==> src/rtl/psum_accumulator.sv <==
// Sums TERMS x CHANNELS unsigned partial sums per output pixel, then shifts and saturates to DATA_WIDTH.
// Result appears the cycle after the final beat; in_ready drops while a result is held and out_ready is low.
module psum_accumulator #(
    parameter int DATA_WIDTH = 8,
    parameter int PSUM_WIDTH = 2*DATA_WIDTH+2,
    parameter int TERMS      = 3,
    parameter int CHANNELS   = 4,
    parameter int ACC_WIDTH  = PSUM_WIDTH+4,
    parameter int OUT_SHIFT  = 4
) (
    input  logic                  clk,
    input  logic                  rst,
    input  logic                  clr,
    input  logic                  in_valid,
    output logic                  in_ready,
    input  logic [PSUM_WIDTH-1:0] in_psum,
    output logic                  out_valid,
    input  logic                  out_ready,
    output logic [DATA_WIDTH-1:0] out_data,
    output logic                  out_sat,
    output logic                  busy
);

    localparam int TW = (TERMS > 1) ? $clog2(TERMS) : 1;
    localparam int CW = (CHANNELS > 1) ? $clog2(CHANNELS) : 1;
    localparam logic [ACC_WIDTH-1:0] MAX_OUT = {{(ACC_WIDTH-DATA_WIDTH){1'b0}}, {DATA_WIDTH{1'b1}}};

    typedef enum logic {IDLE, ACCUM} state_t;

    state_t                state, state_nxt;
    logic [TW-1:0]         term_cnt;
    logic [CW-1:0]         ch_cnt;
    logic [ACC_WIDTH-1:0]  acc;
    logic [ACC_WIDTH-1:0]  sum;
    logic [ACC_WIDTH-1:0]  shifted;
    logic                  accept;
    logic                  take;
    logic                  last_term;
    logic                  last_ch;
    logic                  final_beat;
    logic                  clamp;

    assign in_ready   = !out_valid || out_ready;
    assign accept     = in_valid && in_ready;
    // clr swallows any beat arriving in the same cycle
    assign take       = accept && !clr;
    assign last_term  = (term_cnt == TW'(TERMS-1));
    assign last_ch    = (ch_cnt == CW'(CHANNELS-1));
    assign final_beat = take && last_term && last_ch;

    assign sum     = acc + {{(ACC_WIDTH-PSUM_WIDTH){1'b0}}, in_psum};
    assign shifted = sum >> OUT_SHIFT;
    assign clamp   = (shifted > MAX_OUT);
    assign busy    = (state == ACCUM);

    always_comb begin
        state_nxt = state;
        case (state)
            IDLE:    if (take && !final_beat) state_nxt = ACCUM;
            ACCUM:   if (clr || final_beat)   state_nxt = IDLE;
            default: state_nxt = IDLE;
        endcase
    end

    always_ff @(posedge clk or posedge rst) begin
        if (rst) begin
            state <= IDLE;
        end else begin
            state <= state_nxt;
        end
    end

    always_ff @(posedge clk or posedge rst) begin
        if (rst) begin
            acc      <= '0;
            term_cnt <= '0;
            ch_cnt   <= '0;
        end else if (clr || final_beat) begin
            acc      <= '0;
            term_cnt <= '0;
            ch_cnt   <= '0;
        end else if (take) begin
            acc <= sum;
            if (last_term) begin
                term_cnt <= '0;
                ch_cnt   <= ch_cnt + CW'(1);
            end else begin
                term_cnt <= term_cnt + TW'(1);
            end
        end
    end

    // A new result may load in the same cycle the previous one drains
    always_ff @(posedge clk or posedge rst) begin
        if (rst) begin
            out_valid <= 1'b0;
            out_data  <= '0;
            out_sat   <= 1'b0;
        end else if (final_beat) begin
            out_valid <= 1'b1;
            out_data  <= clamp ? {DATA_WIDTH{1'b1}} : shifted[DATA_WIDTH-1:0];
            out_sat   <= clamp;
        end else if (out_valid && out_ready) begin
            out_valid <= 1'b0;
        end
    end

endmodule

==> config.mk <==
export PLATFORM = asap7
export DESIGN_NAME = psum_accumulator
export DESIGN_NICKNAME = d
export VERILOG_FILES = /design/src/rtl/psum_accumulator.sv
export SDC_FILE = /design/constraint.sdc
export NUM_CORES = 1
export LEC_CHECK = 0
export BUFFER_PORTS_ARGS = -buffer_cell BUFx2_ASAP7_75t_R
export CORE_MARGIN = 1
export CORE_UTILIZATION = 60
export CORNER = TC
export CTS_BUF_LIST = BUFx16f_ASAP7_75t_R
export DETAILED_ROUTE_END_ITERATION = 10
export PLACE_DENSITY = 0.87
export SLEW_MARGIN = 30
export SYNTH_ARGS = -nofsm -noshare
export SYNTH_HDL_FRONTEND = slang
export SYNTH_SLANG_ARGS = --single-unit
==> constraint.sdc <==
# times in ps, capacitances in fF
create_clock -name clk -period 520 [get_ports clk]
set_input_delay 26 -clock clk [delete_from_list [all_inputs] [get_ports clk]]
set_output_delay 26 -clock clk [all_outputs]
set_load 10 [all_outputs]
==> metrics, run 1 <==
status finished clean; Max Fclk 2158 MHz; CTS tree done; CTS Hold Buffers Added 0; Via density 7.318; number of remaining DRC errors 0; setup TNS 0 ps; CTS Buffer Depth 2; Worst path depth 12; Filler Cell Count 354; final setup fails 0; Main synth FF type DFFASRHQNx1; IO Pins 35; clock-pin slew on the worst setup and hold paths 12 ps; family with the most delay on the worst path compound AO/OA/AOI/OAI gates; Worst-Skew Late Latency around 40 ps; Hold WC Path Type input pin to flip-flop; Synth cell types 41; max-cap violations 0; Synth async-reset ratio 100.0%; Ys Warns 1; vias in the first global route 3,111; register bit total from synthesis 37; maximum vdd drop around 2.2 mV; cells along the critical path INVx1 -> AND2x2 -> FAx1 -> INVx1 -> MAJx2 -> MAJx3 -> AO21x1 -> AO21x2 -> AO32x1 -> XNOR2x1 -> OR5x1 -> OA22x2; sequential-to-total area share from yosys stat 30.81%; initial DRC count 50; worst-case reg-to-reg path depth 12; CP most frequent cell INVx1; Worst setup startpoint acc[0]; layout cell share with drive strength beyond 1 35.21%; end of the critical path out_sat; RSZ-0062 raised after global routing false; Worst Setup End Kind flip-flop; initial core utilization 62.94%; Pre-antenna DRT Iters 3; Die Span X 10.71 µm; Placer Congestion 0.6201; core area slightly above 70 µm²; Worst EP arrival 498 ps; global-route wire length before repair 1481 µm; syn avg cell area 0.1339 µm²; Overflow after GRT 0; fin crit period 463.4 ps; largest net degree at the start of global routing 38; mapped cell area 45.52 µm²; final net count around 430; Total Routed Length around 900 µm; Slew Limit Fails 0; Final Hold Viols 0; Layout area overhead 15.21%; All-Layer GR Usage 10.19%; multi-input logic area 28.42 µm²; worst r2r dst out_sat; CTS Buf Count 5; final worst slack between 50 and 60 ps; Post-Synthesis Cells 340; cell taking the most area after synthesis DFFASRHQNx1; normalized max-slew margin 58.39%; Post-CTS Setup Inserts 0; power density over the cells slightly below 6000 nW/µm²; CP peak stage delay 83 ps; root buf cell BUFx16f; Place WS 61.36 ps; CP Class flip-flop to flip-flop; Area contributors post-synth DFFASRHQNx1 (31%), XNOR2x2 (7.4%), NAND2x1 (5.4%); I/O Buffers 34; most common cell in the synthesized netlist INVx1; Critical Path Slowest Stage Cell OR5x1; row count 31; DIE HEIGHT between 10 and 15 µm; Worst EP required 555 ps; Die ar. 114.7 µm²; worst flop-to-flop path startpoint acc[0]; Crit path buffers/inverters 2; Resize count post-CTS 0; CP Max Fanout 9; Yosys top cell area share 30.81%; most frequent cells after synthesis INVx1 (49), DFFASRHQNx1 (37), NAND2x1 (28); ANT cells 0; register area about 14 µm²; routed len/inst 1.966 µm; clk sink count 37; Final Cycle Share between 80% and 90%; Worst Tran Pin Value around 130 ps; Detail Route Antenna Nets 0; total vias in the final route roughly 3,400; crit start category flip-flop; Final HPWL DP 688.8 µm; H-tree Lvls 2; R2R Setup Slk 57 ps; clock skew 3.061 ps; Leak slightly below 40 nW
-- state kept, by name, summed over array words and instances (netlist names) --
signal / cells
term_cnt: 2
out_valid: 1
out_sat: 1
acc: 22
out_data: 8
busy: 1
ch_cnt: 2
-- routing by layer --
| metal | global-route usage [%] | wire (µm) | up-vias |
|---|---|---|---|
| M6 | 0 | 0 | 0 |
| M1 | - | - | 1273 |
| M7 | 0 | 0 | - |
| M5 | 3.263 | 36 | 0 |
| M3 | 21.92 | 484 | 238 |
| M2 | 22.04 | 312 | 1900 |
| M4 | 2.128 | 92 | 36 |
-- cell usage in the layout (no fill, tap or decap), drive strengths merged, types with 8 or more instances in the layout --
cell type	synthesis	routed
OA31	8	8
OAI21	12	12
BUF	10	40
XNOR2	28	28
AO22	8	8
OA211	11	11
AND3	11	11
AO21	16	16
NAND2	28	28
TIEHI	1	37
AO32	19	19
DFFASRHQN	37	37
INV	50	53
OR2	13	13
AND2	25	25
-- cell type report --
cell class / instances / area share (%)
multi-input combinational: 242 / 54.18
clock inverter: 3 / 0.3892
timing repair buffer: 35 / 4.893
clock buffer: 5 / 3.058
sequential: 37 / 26.74
tap: 62 / 3.447
tie: 37 / 3.086
inverter: 50 / 4.198
-- cells by family after synthesis --
kind of cell | Yosys count | synth area share, %
flip-flops | 37 | 30.81
AND/OR/NAND/NOR | 104 | 21.40
other | 1 | 0.09609
adder cells (fa/ha/maj) | 6 | 1.922
AO/OA/AOI/OAI | 97 | 26.52
XOR/XNOR | 35 | 12.59
buffers and inverters | 60 | 6.662
-- stage by stage --
stage | power (mW) | instance area [µm²] | hold WS, ps | util [%] | std cells
final | 0.3057 | 52.44 | 0.3581 | 72.52 | 471
after global routing | 0.3134 | 52.44 | 0.5078 | 72.52 | 471
after CTS | 0.3044 | 52.44 | 0.6359 | 72.52 | 471
after detailed placement | 0.1982 | 50.64 | 44.77 | 70.02 | 463
after global placement | 0.1974 | 50.64 | 44.83 | 70.02 | 463
after floorplan | 0.1835 | 47.09 | 20.61 | - | 376
-- how the worst min path moves through the flow --
stage / start / endpoint / slack (ps) / cells after the start
floorplan: clr / acc[2] / 21 / 1
global placement: clr / acc[2] / 45 / 2
detailed placement: clr / acc[2] / 45 / 2
CTS: clr / acc[2] / 0.6 / 2
global route: clr / acc[2] / 0.5 / 2
finish: clr / acc[2] / 0.4 / 2
-- power by group --
group	internal, mW	switching [mW]	total, mW
Sequential	0.0680	0.00689	0.0749
Clock	0.0682	0.0381	0.106
Combinational	0.0574	0.0671	0.124
Total	0.194	0.112	0.306
No activity file was read; power rests on OpenSTA's default activity.
==> run 2: changes to the inputs <==
- CELL_PAD_IN_SITES_DETAIL_PLACEMENT: default -> 0
- CELL_PAD_IN_SITES_GLOBAL_PLACEMENT: default -> 2
- CORE_UTILIZATION: 60 -> 40
==> run 2 against run 1 <==
Effect of this change: combinational power hardly changed; sequential power hardly changed; register-to-register slack worse by 2 ps; non-clock buffer count stayed put; critical path type unchanged; maximum frequency is 0.36% lower; largest cell class unchanged; die area is 40% higher; final area is 0.83% higher.
==> metrics, run 2 (synthesis gave the netlist of run 1 again) <==
CTS Buf Count 5 (unchanged); Post-CTS Setup Inserts 0 (unchanged); crit start category flip-flop (unchanged); fin crit period 465.1 ps (was 463.4 ps); M3 wire length 510 µm (was 484 µm); Total Power 0.3040 mW (was 0.3057 mW); root buf cell BUFx16f (unchanged); Total Routed Length 998 µm (was 926 µm); max reg flops 22 (unchanged); CP Class flip-flop to flip-flop (unchanged); maximum vdd drop 2.153 mV (was 2.152 mV); normalized max-slew margin 57.80% (was 58.39%); most frequent cells in the layout INVx1 (50), DFFASRHQNx1 (37), TIEHIx1 (37) (was INVx1 (49), DFFASRHQNx1 (37), TIEHIx1 (37)); Die ar. 160.5 µm² (was 114.7 µm²); Critical Path Slowest Stage Cell OR5x1 (unchanged); max-cap violations 0 (unchanged); wl on M2 381 µm (was 312 µm); Layout area overhead 16.18% (was 15.21%); Place WS 56.20 ps (was 61.36 ps); layout cell share with drive strength beyond 1 34.96% (was 35.21%); power density over the cells 5749 nW/µm² (was 5829 nW/µm²); placed insts 479 (was 463); Final HPWL DP 739.7 µm (was 688.8 µm); Worst EP arrival 500 ps (was 498 ps); final net count 432 (unchanged); CP most frequent cell INVx1 (unchanged); DIE HEIGHT 12.67 µm (was 10.71 µm); number of remaining DRC errors 0 (unchanged); initial core utilization 40.64% (was 62.94%); CTS tree done (unchanged); Overflow after GRT 0 (unchanged); Worst-Skew Late Latency 41 ps (about the same); multi-input logic area 28.42 µm² (unchanged); Resize count post-CTS 0 (unchanged); row count 39 (was 31); CTS Buffer Depth 2 (unchanged); final setup fails 0 (unchanged); total vias in the final route 3,354 (was 3,447); routed len/inst 2.049 µm (was 1.966 µm); Placer Congestion 0.5545 (was 0.6201); worst-case reg-to-reg path depth 12 (unchanged); All-Layer GR Usage 7.490% (was 10.19%); Die Span X 12.67 µm (was 10.71 µm); Hold WC Path Type input pin to flip-flop (unchanged); worst r2r dst out_sat (unchanged); family with the most delay on the worst path compound AO/OA/AOI/OAI gates (unchanged); cells along the critical path INVx1 -> AND2x2 -> FAx1 -> INVx1 -> MAJx2 -> MAJx3 -> AO21x1 -> AO21x2 -> AO32x1 -> XNOR2x1 -> OR5x1 -> OA22x2 (unchanged); Slew Limit Fails 0 (unchanged); CP peak stage delay 84 ps (was 83 ps); clock skew 2.803 ps (was 3.061 ps); IO Pins 35 (unchanged); most common cell after layout, fill and taps aside INVx1 (unchanged); Max Fclk 2150 MHz (was 2158 MHz); Detail Route Antenna Nets 0 (unchanged); Worst Setup End Kind flip-flop (unchanged); Leak 39.31 nW (was 39.36 nW); R2R Setup Slk 55 ps (was 57 ps); H-tree Lvls 2 (unchanged); Via density 6.887 (was 7.318); Crit path buffers/inverters 2 (unchanged); setup TNS 0 ps (unchanged); clock-pin slew on the worst setup and hold paths 11 ps (was 12 ps); initial DRC count 51 (was 50); end of the worst hold path acc[2] (unchanged); Biggest register acc (unchanged); Final Cycle Share 89.44% (was 89.12%); global-route wire length before repair 1535 µm (was 1481 µm); Worst Tran Pin Value 135.0 ps (was 133.2 ps); Final Hold Viols 0 (unchanged); largest net degree at the start of global routing 38 (unchanged); ANT cells 0 (unchanged); clk sink count 37 (unchanged); vias in the first global route 3,049 (was 3,111); worst flop-to-flop path startpoint acc[0] (unchanged); RSZ-0062 raised after global routing false (unchanged); Regs by FF count acc x22, out_data x8 (unchanged); status finished clean (unchanged); Filler Cell Count 600 (was 354); register area 14.03 µm² (unchanged); Layout Cells excl Fill 487 (was 471); Hold Path Origin clr (unchanged); Worst EP required 555 ps (about the same); CTS Hold Buffers Added 0 (unchanged); I/O Buffers 34 (unchanged); Worst path depth 12 (unchanged); core area 112.0 µm² (was 72.32 µm²); final worst slack 54.90 ps (was 56.58 ps); hold depth 2 (unchanged); Pre-antenna DRT Iters 4 (was 3); M4 wire len 75 µm (was 92 µm); CP Max Fanout 9 (unchanged)
-- run 2: cell count changes in the layout (fill, tap and decap cells not counted) --
| cell | change |
|---|---|
| INVx4 | -1 |
| INVx3 | +1 |
| INVx2 | -1 |
| INVx1 | +1 |
-- run 2: routing by layer --
metal  track usage, %  part of all wire, %  vias to the layer above
M2              16.93                   38                     1880
M3              15.55                   51                      174
M4              1.718                  7.5                       29
M1                  -                    -                     1271
M6                  0                    0                        0
M7                  0                    0                        -
M5              2.256                  3.1                        0
-- run 2: area by class of cell --
type                    instances  share of cell area, %
multi-input cells             242                  53.74
flip-flops and latches         37                  26.52
repair buffers                 35                  4.852
well taps                      78                  4.301
inverters                      50                  4.163
tie cells                      37                  3.060
clock buffers                   5                  3.033
clock inverters                 3                 0.3309
-- run 2: through the flow --
stage / hold WS, ps / cell area, µm² / util, %
after floorplan: 20.61 / 47.09 / -
after global placement: 46.99 / 51.10 / 45.62
after detailed placement: 47.85 / 51.10 / 45.62
after CTS: 2.471 / 52.88 / 47.21
after global routing: 4.210 / 52.88 / 47.21
final: 3.645 / 52.88 / 47.21
-- run 2: worst max-delay path by stage --
stage	start	endpoint	slack, ps
2_1_floorplan	acc[0]	out_sat	102
3_3_place_gp	acc[0]	out_sat	62
3_5_place_dp	acc[0]	out_sat	56
4_1_cts	acc[0]	out_sat	55
5_1_grt	acc[0]	out_sat	40
6_report	acc[0]	out_sat	55
-- run 2: power by group --
group          total, mW  internal [mW]  switching [mW]
logic              0.124         0.0574          0.0667
clock network      0.105         0.0679          0.0371
registers         0.0749         0.0680         0.00690
total              0.304          0.193           0.111
==> run 3: changes to the inputs <==
- ABC_AREA: default -> 1
- CORE_UTILIZATION: 40 -> 39
==> run 3 against run 2 <==
Effect of this change: register-to-register slack gained 31 ps; die area grew 12%; power grew 14%; synthesized cell count grew 21%; global-route usage shrank 0.36 points; worst hold slack gained 9.0 ps; sequential share of layout area shrank 2.6 points; non-clock buffer count grew 2; clock power is essentially flat; clock-buffer cell count is the same; largest cell class unchanged; largest power group unchanged.
==> metrics, run 3 <==
status finished clean (unchanged); clk sink count 37 (unchanged); CTS Buffer Depth 2 (unchanged); final setup fails 0 (unchanged); vias in the first global route 3,401 (was 3,049); maximum vdd drop 1.830 mV (was 2.153 mV); Post-CTS Setup Inserts 0 (unchanged); number of remaining DRC errors 0 (unchanged); Area contributors post-synth DFFASRHQNx1 (28%), XOR2x2 (7.9%), INVx1 (7.4%) (was DFFASRHQNx1 (31%), XNOR2x2 (7.4%), NAND2x1 (5.4%)); clock skew 2.583 ps (was 2.803 ps); most common cell in the synthesized netlist INVx1 (unchanged); DIE HEIGHT 13.40 µm (was 12.67 µm); Worst EP required 541 ps (was 555 ps); Yosys top cell area share 27.69% (was 30.81%); root buf cell BUFx16f (unchanged); core area 125.5 µm² (was 112.0 µm²); setup TNS 0 ps (unchanged); CTS tree done (unchanged); sw frac 41.55% (was 36.42%); Die ar. 179.5 µm² (was 160.5 µm²); Final Cycle Share 83.56% (was 89.44%); largest net degree at the start of global routing 38 (unchanged); Max Fclk 2301 MHz (was 2150 MHz); routed len/inst 1.766 µm (was 2.049 µm); Slew Limit Fails 0 (unchanged); CTS Buf Count 5 (unchanged); sequential-to-total area share from yosys stat 27.69% (was 30.81%); Final HPWL DP 800.3 µm (was 739.7 µm); Filler Cell Count 678 (was 600); mapped cell area 50.65 µm² (was 45.52 µm²); combinational group share of total power 47.3% (was 40.8%); Via density 6.202 (was 6.887); NetSw 0.1443 mW (was 0.1107 mW); Hold WC Path Type input pin to flip-flop (unchanged); Final Hold Viols 0 (unchanged); family with the most delay on the worst path simple AND/OR/NAND/NOR gates (was compound AO/OA/AOI/OAI gates); Synth async-reset ratio 100.0% (unchanged); max-cap violations 0 (unchanged); Overflow after GRT 0 (unchanged); Biggest register acc (unchanged); Placed Area 56.80 µm² (was 51.10 µm²); Regs by FF count acc x22, out_data x8 (unchanged); Detail Route Antenna Nets 0 (unchanged); cells along the critical path INVx2 -> FAx1 -> INVx1 -> NAND2x1 -> OAI21x1 -> NAND3x1 -> AO21x1 -> NAND2x1 -> XOR2x2 -> NOR2x1 -> NAND2x1 -> NOR2x2 -> AOI21x1 (was INVx1 -> AND2x2 -> FAx1 -> INVx1 -> MAJx2 -> MAJx3 -> AO21x1 -> AO21x2 -> AO32x1 -> XNOR2x1 -> OR5x1 -> OA22x2); Pre-antenna DRT Iters 3 (was 4); Total Routed Length 1003 µm (was 998 µm); syn avg cell area 0.1229 µm² (was 0.1339 µm²); max reg flops 22 (unchanged); Main synth FF type DFFASRHQNx1 (unchanged); CP peak stage delay 76 ps (was 84 ps); total vias in the final route 3,523 (was 3,354); post-layout instance area 58.58 µm² (was 52.88 µm²); clock network power share 30.2% (was 34.5%); most common cell after layout, fill and taps aside INVx1 (unchanged); cell taking the most area after synthesis DFFASRHQNx1 (unchanged); Cell Int Power 0.2029 mW (was 0.1932 mW); Post-Synthesis Cells 412 (was 340); Placer Congestion 0.5419 (was 0.5545); most frequent cells in the layout INVx1 (87), NOR2x1 (39), DFFASRHQNx1 (37), TIEHIx1 (37), BUFx2 (34) (was INVx1 (50), DFFASRHQNx1 (37), TIEHIx1 (37)); row count 41 (was 39); Worst EP arrival 455 ps (was 500 ps); Die Span X 13.40 µm (was 12.67 µm); Worst-Skew Late Latency 41 ps (about the same); Worst Setup End Kind flip-flop (unchanged); R2R Setup Slk 85 ps (was 55 ps); Layout area overhead 15.66% (was 16.18%); I/O Buffers 34 (unchanged); Resize count post-CTS 0 (unchanged); Leak 42.34 nW (was 39.31 nW); most frequent cells after synthesis INVx1 (86), NOR2x1 (39), DFFASRHQNx1 (37) (was INVx1 (49), DFFASRHQNx1 (37), NAND2x1 (28)); power density over the cells 5927 nW/µm² (was 5749 nW/µm²); RSZ-0062 raised after global routing false (unchanged); final net count 509 (was 432); layout cell share with drive strength beyond 1 28.19% (was 34.96%); Crit path buffers/inverters 2 (unchanged); IO Pins 35 (unchanged); H-tree Lvls 2 (unchanged); initial DRC count 81 (was 51); Worst Tran Pin Value 116.4 ps (was 135.0 ps); Synth cell types 31 (was 41); CP Class flip-flop to flip-flop (unchanged); register bit total from synthesis 37 (unchanged); sequential power share 22.5% (was 24.7%); Ys Warns 1 (unchanged); CP Max Fanout 9 (unchanged); crit start category flip-flop (unchanged); Critical Path Slowest Stage Cell DFFASRHQNx1 (was OR5x1); clock-pin slew on the worst setup and hold paths 11 ps (about the same); normalized max-slew margin 63.63% (was 57.80%); global-route wire length before repair 1615 µm (was 1535 µm); CTS Hold Buffers Added 0 (unchanged); CP most frequent cell NAND2x1 (was INVx1); initial core utilization 40.35% (was 40.64%); ANT cells 0 (unchanged); fin util 46.67% (was 47.21%); All-Layer GR Usage 7.125% (was 7.490%); fin crit period 434.5 ps (was 465.1 ps)
run 3: final timing paths:
kind / start / endpoint / depth (start not counted)
setup / recovery: acc[1] / out_data[0] / 13
hold / removal: out_ready / out_valid / 3
setup reg to reg: acc[1] / out_data[0] / 13
hold reg to reg: ch_cnt[0] / ch_cnt[0] / 1
max in group asynchronous: rst / acc[17] / 3
min in group asynchronous: rst / acc[2] / 3
run 3: final cells by class:
class / count / area [µm²] / share of cell area, %
clock buffers: 5 / 1.604 / 2.738
clock inverters: 3 / 0.1750 / 0.2987
inverters: 91 / 4.068 / 6.944
multi-input cells: 276 / 31.96 / 54.55
flip-flops and latches: 37 / 14.03 / 23.94
well taps: 82 / 2.391 / 4.082
tie cells: 37 / 1.618 / 2.763
repair buffers: 37 / 2.741 / 4.679
run 3: metal layers:
layer	global-route usage, %	routed length [µm]	vias up
M6	0	0	0
M1	-	-	1410
M5	1.840	26	0
M7	0	0	-
M3	14.45	493	127
M2	16.59	422	1962
M4	1.806	61	24
run 3: through the flow:
stage | instances | setup slack [ps] | total power, mW | hold WS, ps
after floorplan | 448 | 114.7 | 0.2234 | 42.04
after global placement | 560 | 90.89 | 0.2434 | 57.29
after detailed placement | 560 | 82.56 | 0.2441 | 57.59
after CTS | 568 | 85.49 | 0.3502 | 12.40
after global routing | 568 | 62.76 | 0.3617 | 11.82
final | 568 | 85.48 | 0.3472 | 12.62
run 3: power by group through the flow:
stage | registers (mW) | logic, mW | clock network [mW]
4_1_cts | 0.0784 | 0.165 | 0.106
6_report | 0.0783 | 0.164 | 0.105
5_1_grt | 0.0792 | 0.173 | 0.110
2_1_floorplan | 0.0784 | 0.145 | 0
3_3_place_gp | 0.0791 | 0.164 | 0
3_5_place_dp | 0.0793 | 0.165 | 0
run 3: cell families (layout without fill, tap and decap cells):
kind of cell             count (synthesis)  in the layout  share of synthesized area, %
adder cells (fa/ha/maj)                  2              2                        0.6621
buffers and inverters                   98            136                         9.125
flip-flops                              37             37                         27.69
other                                    1             37                       0.08636
AO/OA/AOI/OAI                          106            106                         23.66
XOR/XNOR                                41             41                         13.01
AND/OR/NAND/NOR                        127            127                         25.76
run 3: tightest hold or removal path, delay by kind of cell:
| kind | cells | cell delay [ps] |
|---|---|---|
| buffers and inverters | 1 | 13 |
| AND/OR/NAND/NOR | 2 | 28 |
